===== config.mk =====
export PLATFORM = ihp-sg13g2
export DESIGN_NAME = riscv_fetch_realigner
export DESIGN_NICKNAME = d
export VERILOG_FILES = /design/src/rtl/riscv_realign_pkg.sv /design/src/rtl/riscv_realign_hwbuf.sv /design/src/rtl/riscv_fetch_realigner.sv
export SDC_FILE = /design/constraint.sdc
export NUM_CORES = 1
export LEC_CHECK = 0
export ABC_AREA = 0
export BUFFER_PORTS_ARGS = -buffer_cell sg13g2_buf_2
export CORE_MARGIN = 25
export CORE_UTILIZATION = 45
export DETAILED_ROUTE_END_ITERATION = 7
export GPL_TIMING_DRIVEN = 0
export PLACE_DENSITY = 0.8
export SETUP_SLACK_MARGIN = 0.15
export SLEW_MARGIN = 40
export SYNTH_ARGS = -nofsm -noshare
export SYNTH_HDL_FRONTEND = slang
export SYNTH_SLANG_ARGS = --single-unit

===== constraint.sdc =====
create_clock -name i_riscv_realign_clk -period 2.05 [get_ports i_riscv_realign_clk]
set_input_delay 0.615 -clock i_riscv_realign_clk [delete_from_list [all_inputs] [get_ports i_riscv_realign_clk]]
set_output_delay 0.615 -clock i_riscv_realign_clk [all_outputs]
set_load 0.01 [all_outputs]

===== src/rtl/riscv_realign_pkg.sv =====
// Shared types and helpers for the fetch realigner: FSM states, buffer depth, RVC detection.
package riscv_realign_pkg;

    typedef enum logic {
        RUN       = 1'b0,
        SKIP_HALF = 1'b1
    } state_t;

    localparam int HB_DEPTH = 3;

    function automatic logic is_compressed(input logic [15:0] halfword);
        return halfword[1:0] != 2'b11;
    endfunction

endpackage


===== src/rtl/riscv_realign_hwbuf.sv =====
// Three-entry halfword FIFO: pops apply before pushes within a cycle; clear drops all entries.
// Zero-cycle read of head entries from registers; the caller guarantees no overflow.
module riscv_realign_hwbuf
    import riscv_realign_pkg::*;
(
    input  logic        clk,
    input  logic        rst_n,
    input  logic        clear,
    input  logic        push1,
    input  logic        push2,
    input  logic [15:0] push_lo,
    input  logic [15:0] push_hi,
    input  logic        pop1,
    input  logic        pop2,
    output logic [15:0] head0,
    output logic [15:0] head1,
    output logic [1:0]  count
);

    logic [15:0] hb     [HB_DEPTH];
    logic [15:0] hb_nxt [HB_DEPTH];
    logic [1:0]  cnt_pop;
    logic [1:0]  cnt_nxt;

    always_comb begin
        hb_nxt  = hb;
        cnt_pop = count;
        if (pop2) begin
            hb_nxt[0] = hb[2];
            cnt_pop   = count - 2'd2;
        end else if (pop1) begin
            hb_nxt[0] = hb[1];
            hb_nxt[1] = hb[2];
            cnt_pop   = count - 2'd1;
        end
        // Pushed halfwords land right behind whatever survives the pop.
        for (int i = 0; i < HB_DEPTH; i++) begin
            if ((push1 || push2) && 2'(i) == cnt_pop)
                hb_nxt[i] = push_lo;
            else if (push2 && 2'(i) == cnt_pop + 2'd1)
                hb_nxt[i] = push_hi;
        end
        cnt_nxt = cnt_pop + (push2 ? 2'd2 : (push1 ? 2'd1 : 2'd0));
    end

    always_ff @(posedge clk) begin
        if (!rst_n) begin
            count <= 2'd0;
            for (int i = 0; i < HB_DEPTH; i++) hb[i] <= 16'h0;
        end else if (clear) begin
            count <= 2'd0;
        end else begin
            count <= cnt_nxt;
            hb    <= hb_nxt;
        end
    end

    assign head0 = hb[0];
    assign head1 = hb[1];

endmodule


===== src/rtl/riscv_fetch_realigner.sv =====
// Realigns word fetches into RVC/32-bit instructions; one cycle latency, or zero with RISCV_REALIGN_BYPASS_EN.
// Fetch stalls once two or more halfwords are buffered; outputs hold while the decoder stalls.
module riscv_fetch_realigner
    import riscv_realign_pkg::*;
#(
    parameter int              XLEN     = 64,
    parameter logic [XLEN-1:0] RESET_PC = '0
) (
    input  logic            i_riscv_realign_clk,
    input  logic            i_riscv_realign_rst_n,
    output logic [XLEN-1:0] o_riscv_realign_fetch_addr,
    input  logic [31:0]     i_riscv_realign_fetch_word,
    input  logic            i_riscv_realign_fetch_valid,
    output logic            o_riscv_realign_fetch_ready,
    input  logic            i_riscv_realign_flush,
    input  logic [XLEN-1:0] i_riscv_realign_flush_pc,
    output logic [31:0]     o_riscv_realign_inst,
    output logic [XLEN-1:0] o_riscv_realign_pc,
    output logic            o_riscv_realign_compressed,
    output logic            o_riscv_realign_valid,
    input  logic            i_riscv_realign_ready
);

    logic            clk;
    logic            rst_n;
    logic            flush;
    logic [31:0]     word;
    state_t          state;
    logic [XLEN-1:0] head_pc;
    logic [XLEN-1:0] fetch_addr;
    logic [15:0]     hb0;
    logic [15:0]     hb1;
    logic [1:0]      count;
    logic            buf_cmp;
    logic            buf_valid;
    logic            fetch_ready;
    logic            accept;
    logic            byp;
    logic            out_valid;
    logic            out_cmp;
    logic [31:0]     out_inst;
    logic            consume;
    logic            push1;
    logic            push2;
    logic [15:0]     push_lo;
    logic [15:0]     push_hi;
    logic            pop1;
    logic            pop2;
    logic            flush_pc_bit0_unused;

    assign clk                  = i_riscv_realign_clk;
    assign rst_n                = i_riscv_realign_rst_n;
    assign flush                = i_riscv_realign_flush;
    assign word                 = i_riscv_realign_fetch_word;
    assign flush_pc_bit0_unused = i_riscv_realign_flush_pc[0];

    always_comb begin
        buf_cmp     = (count >= 2'd1) && is_compressed(hb0);
        buf_valid   = buf_cmp || (count >= 2'd2);
        fetch_ready = rst_n && (count <= 2'd1) && !flush;
        accept      = i_riscv_realign_fetch_valid && fetch_ready;
        byp         = 1'b0;
        out_valid   = rst_n && !flush && buf_valid;
        out_cmp     = buf_cmp;
        out_inst    = buf_cmp ? {16'h0, hb0} : {hb1, hb0};
        push1       = 1'b0;
        push2       = 1'b0;
        push_lo     = word[15:0];
        push_hi     = word[31:16];
        if (accept) begin
            if (state == SKIP_HALF) begin
                push1   = 1'b1;
                push_lo = word[31:16];
            end else begin
                push2 = 1'b1;
            end
        end
`ifdef RISCV_REALIGN_BYPASS_EN
        byp = accept && (count == 2'd0) && (state == RUN);
        if (byp) begin
            out_valid = 1'b1;
            out_cmp   = is_compressed(word[15:0]);
            out_inst  = out_cmp ? {16'h0, word[15:0]} : word;
        end
`endif
        consume = out_valid && i_riscv_realign_ready;
        pop1    = consume && !byp && out_cmp;
        pop2    = consume && !byp && !out_cmp;
        // A consumed bypass instruction only leaves its spare upper halfword behind.
        if (byp && consume) begin
            push2   = 1'b0;
            push1   = out_cmp;
            push_lo = word[31:16];
        end
    end

    always_ff @(posedge clk) begin
        if (!rst_n) begin
            state      <= RUN;
            head_pc    <= RESET_PC;
            fetch_addr <= RESET_PC;
        end else if (flush) begin
            head_pc    <= {i_riscv_realign_flush_pc[XLEN-1:1], 1'b0};
            fetch_addr <= {i_riscv_realign_flush_pc[XLEN-1:2], 2'b00};
            state      <= i_riscv_realign_flush_pc[1] ? SKIP_HALF : RUN;
        end else begin
            if (accept) begin
                fetch_addr <= fetch_addr + XLEN'(4);
                state      <= RUN;
            end
            if (consume)
                head_pc <= head_pc + (out_cmp ? XLEN'(2) : XLEN'(4));
        end
    end

    riscv_realign_hwbuf u_hwbuf (
        .clk     (clk),
        .rst_n   (rst_n),
        .clear   (flush),
        .push1   (push1),
        .push2   (push2),
        .push_lo (push_lo),
        .push_hi (push_hi),
        .pop1    (pop1),
        .pop2    (pop2),
        .head0   (hb0),
        .head1   (hb1),
        .count   (count)
    );

    assign o_riscv_realign_fetch_addr  = fetch_addr;
    assign o_riscv_realign_fetch_ready = fetch_ready;
    assign o_riscv_realign_valid       = out_valid;
    assign o_riscv_realign_compressed  = rst_n && out_cmp;
    assign o_riscv_realign_inst        = rst_n ? out_inst : 32'h0;
    assign o_riscv_realign_pc          = head_pc;

endmodule


# Yosys cells after proc, flatten, opt, wreduce, memory -nomap -nowiden
# Cells that the tools add are included.
# classes
add_sub_neg	6
n_lt_le_gt_ge	3
n_eq_ne	6
muxes	29
bitwise_logic	2
n_reduce_logical	31
# op_table
operator	count
$mux W64	4
$mux W16	10
$mux W32	3
$add A64 B3 Y64	1
$add A64 B3 Y64 const B	1
$logic_and A1 B1 Y1	16
$mux W1	8
$mux W2	3
$reduce_bool A2 Y1	3
$eq A1 B2 Y1 const A	2
$eq A2 B2 Y1 const A	2
$logic_not A2 Y1	2
$reduce_and A2 Y1	2
$reduce_bool A4 Y1	1
$mux W3	1
$ne A3 B1 Y1 const B	1
$reduce_and A3 Y1	1
$reduce_bool A3 Y1	1
$add A2 B1 Y2 const B	1
$add A2 B2 Y2	1
$ge A2 B1 Y1 const B	1
$ge A2 B2 Y1 const B	1
$le A2 B1 Y1 const B	1
$logic_not A1 Y1	2
other kinds (6)	8
# word_totals
reg_bits	179
input_bits	101
output_inout_bits	163
word_cells	86

# Longest topological paths before layout
# Gate-level depths: netlist of the first run.
# depth
word_depth	13
mapped_depth	11
mapped_depth_nobuf	6

# By module
# Synthesis of the first run repeated with hierarchy kept, for this count alone.
# unflattened
hier_cells	1631
area_unflattened_um2	22897.3
# modules_own_cells
module	instances	cells_per_inst	area_per_inst_um2	seq_area_each_um2
riscv_fetch_realigner	1	1126	15923.6	6172.6
riscv_realign_hwbuf	1	505	6973.7	2449.4

# Least setup slack after synthesis of the first run
# Ideal clock, no wire load.
# synth_timing
kind	input to output
start	input i_riscv_realign_rst_n
end	output o_riscv_realign_inst[21]
arrival_ns	1.179
setup_slack_ns	0.256
cell_stages	5
path_buffers	2
path_cell_list	buf_8 inv_1 nor2_1 buf_1 and2_1
# synth_via
elab_chain_len	1
# synth_lines
element	line	source
from (decl)	riscv_fetch_realigner.sv:10	input logic i_riscv_realign_rst_n,
$mux W32	riscv_fetch_realigner.sv:135	assign o_riscv_realign_inst = rst_n ? out_inst : 32'h0;
to (decl)	riscv_fetch_realigner.sv:17	output logic [31:0] o_riscv_realign_inst,
# No other way between the ends.

# Worst setup path after layout of the first run
# layout_timing
start	register u_hwbuf.hb (netlist bit u_hwbuf.head0[1])
end	output o_riscv_realign_inst[30]
# layout_via
elab_chain_len	4
# layout_lines
element	line	source
from (decl)	riscv_realign_hwbuf.sv:20	logic [15:0] hb [HB_DEPTH];
from (signal assigned)	riscv_realign_hwbuf.sv:54	hb <= hb_nxt;
$ne A2 B2 Y1	riscv_realign_pkg.sv:12	return halfword[1:0] != 2'b11;
$logic_and A1 B1 Y1	riscv_fetch_realigner.sv:58	buf_cmp = (count >= 2'd1) && is_compressed(hb0);
$mux W32	riscv_fetch_realigner.sv:65	out_inst = buf_cmp ? {16'h0, hb0} : {hb1, hb0};
$mux W32	riscv_fetch_realigner.sv:135	
# No other way between the ends.

==> results of run 1 <==
## layout by cell type, fill, tap and decap left out, types with 43 or more instances in the layout
| master | count |
|---|---|
| a21oi_1 | 122 |
| a221oi_1 | 43 |
| a22oi_1 | 57 |
| and2_1 | 68 |
| buf_1 | 148 |
| buf_2 | 308 |
| buf_8 | 56 |
| dfrbpq_1 | 174 |
| nand2_1 | 114 |
| nand2b_1 | 45 |
| nand3_1 | 64 |
| nand4_1 | 49 |
| nor2_1 | 57 |
| o21ai_1 | 123 |
| tiehi | 176 |
| xnor2_1 | 45 |
## state kept, by name (all words and copies together) (netlist names)
register / count
u_hwbuf.count: 2
state: 1
u_hwbuf.head1: 16
o_riscv_realign_fetch_addr: 62
o_riscv_realign_pc: 63
u_hwbuf.hb: 16
u_hwbuf.head0: 16
## layout make-up
class                      count  area [um2]  area share, %
multi-input combinational   1028       10700           38.5
sequential                   176        8630           31.1
timing repair buffer         389        3890           14.0
buffer                       135        1510           5.44
clock buffer                  49        1500           5.42
tie                          179        1300           4.68
inverter                      27         160          0.575
clock inverter                16        87.1          0.314
## worst max-delay path: cells and delay by family, from the launching register on
family	cells	cell delay (ns)
and+or+nand+nor	4	0.31
buffers and inverters	7	0.61
DFF	1	0.21
## kinds of logic (layout without fill, tap and decap cells)
family	after synthesis	in the layout
xor gates and xnor gates	77	77
buffers and inverters	162	616
muxes	29	29
and+or+nand+nor	565	565
other	2	179
DFF	176	176
AOI/OAI and AO/OA	357	357
## worst max-delay path by stage
stage,slack (ns),cells after the start,to
floorplan,0.26,5,o_riscv_realign_inst[21]
CTS,-0.09,12,o_riscv_realign_inst[29]
finish,-0.08,11,o_riscv_realign_inst[30]
detailed placement,-0.87,14,u_hwbuf.head0[11]$_SDFFE_PN0P_
global route,-0.14,11,o_riscv_realign_inst[19]
global placement,-0.17,6,o_riscv_realign_inst[30]
## stage by stage
step | worst slack, ns | hold slack (ns) | setup TNS, ns
after floorplan | 0.256 | 0.293 | 0
after global placement | -0.167 | 0.311 | -3.25
after detailed placement | -0.869 | 0.318 | -81.22
after CTS | -0.0889 | 0.327 | -1.13
after global routing | -0.137 | 0.338 | -1.92
final | -0.0759 | 0.326 | -0.866
## power by group
part           internal [uW]  switching (uW)
clock                   2340            1230
sequential              4850             130
combinational            401             552
total                   7600            1920
## timing repair
action | in CTS | in global routing
setup buffers | 19 | 19
pin swaps | 11 | 10
gates resized for setup | 110 | 42
setup endpoints to repair | 158 | 87
## layer usage
metal   share of wire (%)  track usage (%)  vias up
Metal1                  -                -     6105
Metal3                 44             20.8      966
Metal2                 45             32.2     6252
Metal4                 11             1.63       22
Metal5               0.17                0        -
==> impl_metrics.toml, run 1 <==
[status]
status = "finished with violations"
violations = "max-fanout violations, negative setup slack"

[setup_path]
crit_path_start_kind = "flop"
r2r-start = "u_hwbuf.head0[1]$_SDFFE_PN0P_"
crit_chain = "and2_1 > buf_2 > buf_8 > nor2_2 > buf_2 > buf_8 > nor2_2 > buf_8 > buf_16 > and2_1 > buf_2"
slowest_stage = "dfrbpq_2"
max_stage_delay_ns = 0.21
r2r_end = "o_riscv_realign_pc[60]$_SDFFE_PN0P_"
regToRegSetupSlack_ns = 0.19
required_ns = 1.43
crit_start = "u_hwbuf.head0[1]$_SDFFE_PN0P_"
cp_data_arrival_time_ns = 1.51
cp_max_fo = 8
worstSetupPathType = "reg2out"
reg2reg_depth = 10
worstSetupEndpointType = "output pin"

[sta]
fanout_violations = 1
setup_slack_ns = -0.0759
grt_setup_unrepaired = "yes"
fmax_mhz = 470
setup_viol = 15
tightest_slew_ns = 0.403
skew_ns = 0.0210
finalCritPeriodShare_pct = 104
finalHoldViolations = 0
slew_headroom_pct = 83.9
drv_slew = 0
fin_crit_ns = 2.13

[clock_tree]
htree_levels = 5
cts.sinks = 176
path_clk_slew_ns = 0.03
cts_buffer_depth = 3
cts_hold_buf = 0
cts_tree = "done"
worstSkewPairLatency_ns = 0.39
cts_root_buf = "buf_8"
cts_made_buffers = 49

[cells_and_area]
final_cell_area_mm2 = 0.0278
area_growth_syn_to_layout_pct = 34.2
nNetsFinal = 2086
diodes = 0
instances_no_fill = 1999
final_layout_size_suffix_gt1_share_pct = 23.7
fillers = 2354
final_core_util_pct = 61.4

[grt]
grt_max_degree = 17
grt_usage_pct = 13.3
grt_overflow = 0
antenna_found_initial = 0
grt_pass1_wl_um = 102000
grt_pass1_vias = 12500

[place]
port-buffer-count = 256
gp_congestion = 0.589
postPlaceCellArea_mm2 = 0.0250
place_hpwl_um = 59000
dp_cells = 1896

[routing]
drt-wirelength-per-cell_um = 36.8
vias = 13300
drt-pass1-iter-count = 5
drtAntennaViolNets = 0
first_iter_violations = 1221
dr_wl_metal3_um = 32100
vias_per_cell = 6.68
drcViolationCount = 0
routed-wl-metal4_um = 8160
wirelength_um = 73500
metal2_length_um = 33100

[yosys]
synth_warnings = 1
syn_area_per_cell_um2 = 15.1
synth_area_leaders = "dfrbpq_1 42%, a21oi_1 5.4%, o21ai_1 5.4%"
ys_seq_area_share_pct = 41.7
synth_comb_area_leader = "simple AND/OR/NAND/NOR gates"
synthTopCellsByCount = "176 x dfrbpq_1, 123 x a21oi_1, 123 x o21ai_1, 114 x nand2_1, 76 x buf_1"
ys_ff_latch = 176
synth-xor-area-share_pct = 5.40
yosys.area.top_type = "dfrbpq_1"
synth_compound_area_share_pct = 17.5
synth.most_common_cell = "dfrbpq_1"
yosys.area_share.simple_pct = 25.8
synth_area_mm2 = 0.0207
yosysUniqueCellTypes = 38
ys.flop_type = "dfrbpq_1"
muxShareOfSynthArea_pct = 2.54
yosys.area.top_type_share_pct = 41.7
synthCells = 1368

[power_and_ir_drop]
leakage_uw = 1.28
power-per-cell-area_mw_per_mm2 = 343
ir_worst_vdd_v = 0.0111
total_power_uw = 9510

[worst_hold_path]
min_from = "u_hwbuf.hb[12]$_SDFFE_PN0P_"
hold_path.class = "reg2reg"
holdPathStages = 2
hold_path_end = "u_hwbuf.hb[12]$_SDFFE_PN0P_"

[die]
dieWidth_um = 264
die_h_um = 264
num_tap_cells = 0
fp.dieArea_mm2 = 0.0699
io_pins = 264
rows = 56
fp.coreArea_mm2 = 0.0452
start_util_pct = 45.8

[run]
max-cap-violations = 0
Power figures use the tool's default switching activity.
==> run 2: changes to the inputs <==
--- a/config.mk
+++ b/config.mk
@@ -8,11 +8,12 @@
 export ABC_AREA = 0
 export BUFFER_PORTS_ARGS = -buffer_cell sg13g2_buf_2
 export CORE_MARGIN = 25
-export CORE_UTILIZATION = 45
+export CORE_UTILIZATION = 57
 export DETAILED_ROUTE_END_ITERATION = 7
 export GPL_TIMING_DRIVEN = 0
-export PLACE_DENSITY = 0.8
+export PLACE_DENSITY = 0.95
 export SETUP_SLACK_MARGIN = 0.15
+export SKIP_CTS_REPAIR_TIMING = 1
 export SLEW_MARGIN = 40
 export SYNTH_ARGS = -nofsm -noshare
 export SYNTH_HDL_FRONTEND = slang
==> constraint.sdc (replaced) <==
create_clock -name i_riscv_realign_clk -period 2.2 [get_ports i_riscv_realign_clk]
set_input_delay 0.66 -clock i_riscv_realign_clk [delete_from_list [all_inputs] [get_ports i_riscv_realign_clk]]
set_output_delay 0.66 -clock i_riscv_realign_clk [all_outputs]
set_load 0.01 [all_outputs]
==> run 2 against run 1 <==
Compared with the run above:
- total power down 6.9%
- critical path type unchanged
- sequential power down 6.6%
- largest power group unchanged
- the flow still finishes with violations (max-fanout violations, negative setup slack)
- critical path depth is 1 higher
==> impl_metrics.toml, run 2 (synthesized netlist as in run 1, its figures left out) <==
[die]
dieWidth_um = 241
fp.coreArea_mm2 = 0.0359
start_util_pct = 57.6
rows = 50
io_pins = 264
num_tap_cells = 0
die_h_um = 241
fp.dieArea_mm2 = 0.0579

[place]
port-buffer-count = 256
dp_cells = 1896
postPlaceCellArea_mm2 = 0.0250
gp_congestion = 0.585
place_hpwl_um = 57100

[cells_and_area]
final_core_util_pct = 76.0
largest_reg_flops = 63
final_common_cell = "buf_2"
diodes = 0
layout_common_cells = "314 x buf_2, 176 x tiehi, 173 x dfrbpq_1"
instances_no_fill = 1994
area_growth_syn_to_layout_pct = 31.9
final_layout_size_suffix_gt1_share_pct = 22.9
nNetsFinal = 2081
final_cell_area_mm2 = 0.0273

[setup_path]
required_ns = 1.54
crit_start = "u_hwbuf.count[1]$_SDFF_PP0_"
cp_max_fo = 8
worstSetupEndpointType = "output pin"
crit_path_start_kind = "flop"
cp_data_arrival_time_ns = 1.60
reg2reg_depth = 15
r2r-start = "u_hwbuf.count[1]$_SDFF_PP0_"
r2r_end = "u_hwbuf.head1[8]$_SDFFE_PN0P_"
regToRegSetupSlack_ns = 0.12
worstSetupPathType = "reg2out"
endpoint = "o_riscv_realign_inst[23]"

[status]
status = "finished with violations"
violations = "max-fanout violations, negative setup slack"

[sta]
fmax_mhz = 443
grt_setup_unrepaired = "yes"
fanout_violations = 1
setup_viol = 10
skew_ns = 0.00829
setup_slack_ns = -0.0555
slew_headroom_pct = 81.6
tightest_slew_ns = 0.463
finalCritPeriodShare_pct = 103
drv_slew = 0
fin_crit_ns = 2.26
finalHoldViolations = 0

[routing]
drt-wirelength-per-cell_um = 38.1
dr_wl_metal3_um = 30100
drcViolationCount = 0
metal2_length_um = 31600
routed-wl-metal4_um = 13500
wirelength_um = 76000
vias = 14300
drtAntennaViolNets = 0
vias_per_cell = 7.16
first_iter_violations = 1928
drt-pass1-iter-count = 5

[power_and_ir_drop]
p_seq_share_pct = 52.5
ir_worst_vdd_v = 0.0149
p_int_uw = 7050
power-per-cell-area_mw_per_mm2 = 325
leakage_uw = 0.760
power.switching_uw = 1810
p_clk_share_pct = 37.6
p_sw_share_pct = 20.4
p_comb_share_pct = 10.0

[run]
max-cap-violations = 0

[worst_hold_path]
hold_path.class = "reg2reg"

[grt]
grt_overflow = 0
grt_max_degree = 17
antenna_found_initial = 0
grt_usage_pct = 16.1
grt_pass1_vias = 12700
grt_pass1_wl_um = 103000

[clock_tree]
cts_made_buffers = 49
cts_tree = "done"
cts.sinks = 176
cts_buffer_depth = 3
path_clk_slew_ns = 0.03
htree_levels = 5
worstSkewPairLatency_ns = 0.38
cts_root_buf = "buf_8"
==> run 2: cell count changes in the layout (fill, tap and decap cells not counted), sizes merged <==
cell and change:
buf -5
==> run 2: routing by layer <==
metal,global-route usage (%),vias to the layer above,share of wire (%)
Metal1,-,6093,-
Metal2,38.6,6393,42
Metal3,23.3,1677,40
Metal4,4.49,113,18
Metal5,0.155,-,1.0
==> run 2: power by group through the flow <==
| stage | Clock (uW) | Combinational (uW) | Sequential [uW] |
|---|---|---|---|
| after floorplan | 0 | 366 | 4670 |
| after global placement | 0 | 719 | 4660 |
| after detailed placement | 0 | 784 | 4670 |
| after CTS | 3290 | 799 | 4640 |
| after global routing | 3440 | 933 | 4660 |
| final | 3330 | 883 | 4650 |
==> run 2: layout make-up <==
cell class | count | area (um2)
Fill cell | 1431 | 8620
Clock inverter | 16 | 87.1
Clock buffer | 49 | 1500
Buffer | 135 | 1360
Inverter | 27 | 152
Multi-Input combinational cell | 1028 | 10700
Timing Repair Buffer | 384 | 3600
Sequential cell | 176 | 8630
Tie cell | 179 | 1300
==> run 2: critical path, stage by stage (launching register included) <==
cell and delay [ns]:
dfrbpq_2 0.18, buf_8 0.08, buf_16 0.07, nor2_2 0.07
buf_8 0.09, nor2_2 0.03, buf_2 0.08, buf_8 0.08
nor2_2 0.12, buf_2 0.13, buf_8 0.09, and2_1 0.10
buf_2 0.09
==> run 2: through the flow <==
stage               setup WS, ns  hold slack, ns  total power, uW  setup TNS, ns
floorplan                  0.316           0.293             5040              0
global placement         0.00478           0.311             5380              0
detailed placement        -0.722           0.319             5460         -50.97
CTS                       -0.706           0.328             8730         -24.12
global route              -0.135           0.350             9030          -1.43
finish                   -0.0555           0.334             8860         -0.350
==> run 2: worst min path at each step <==
stage,slack [ns],from,depth (start not counted),to
global placement,0.31,u_hwbuf.hb[9]$_SDFFE_PN0P_,2,u_hwbuf.hb[9]$_SDFFE_PN0P_
floorplan,0.29,u_hwbuf.hb[15]$_SDFFE_PN0P_,2,u_hwbuf.hb[15]$_SDFFE_PN0P_
global route,0.35,u_hwbuf.hb[8]$_SDFFE_PN0P_,2,u_hwbuf.hb[8]$_SDFFE_PN0P_
CTS,0.33,u_hwbuf.hb[8]$_SDFFE_PN0P_,2,u_hwbuf.hb[8]$_SDFFE_PN0P_
finish,0.33,u_hwbuf.hb[9]$_SDFFE_PN0P_,2,u_hwbuf.hb[9]$_SDFFE_PN0P_
detailed placement,0.32,u_hwbuf.hb[8]$_SDFFE_PN0P_,2,u_hwbuf.hb[8]$_SDFFE_PN0P_
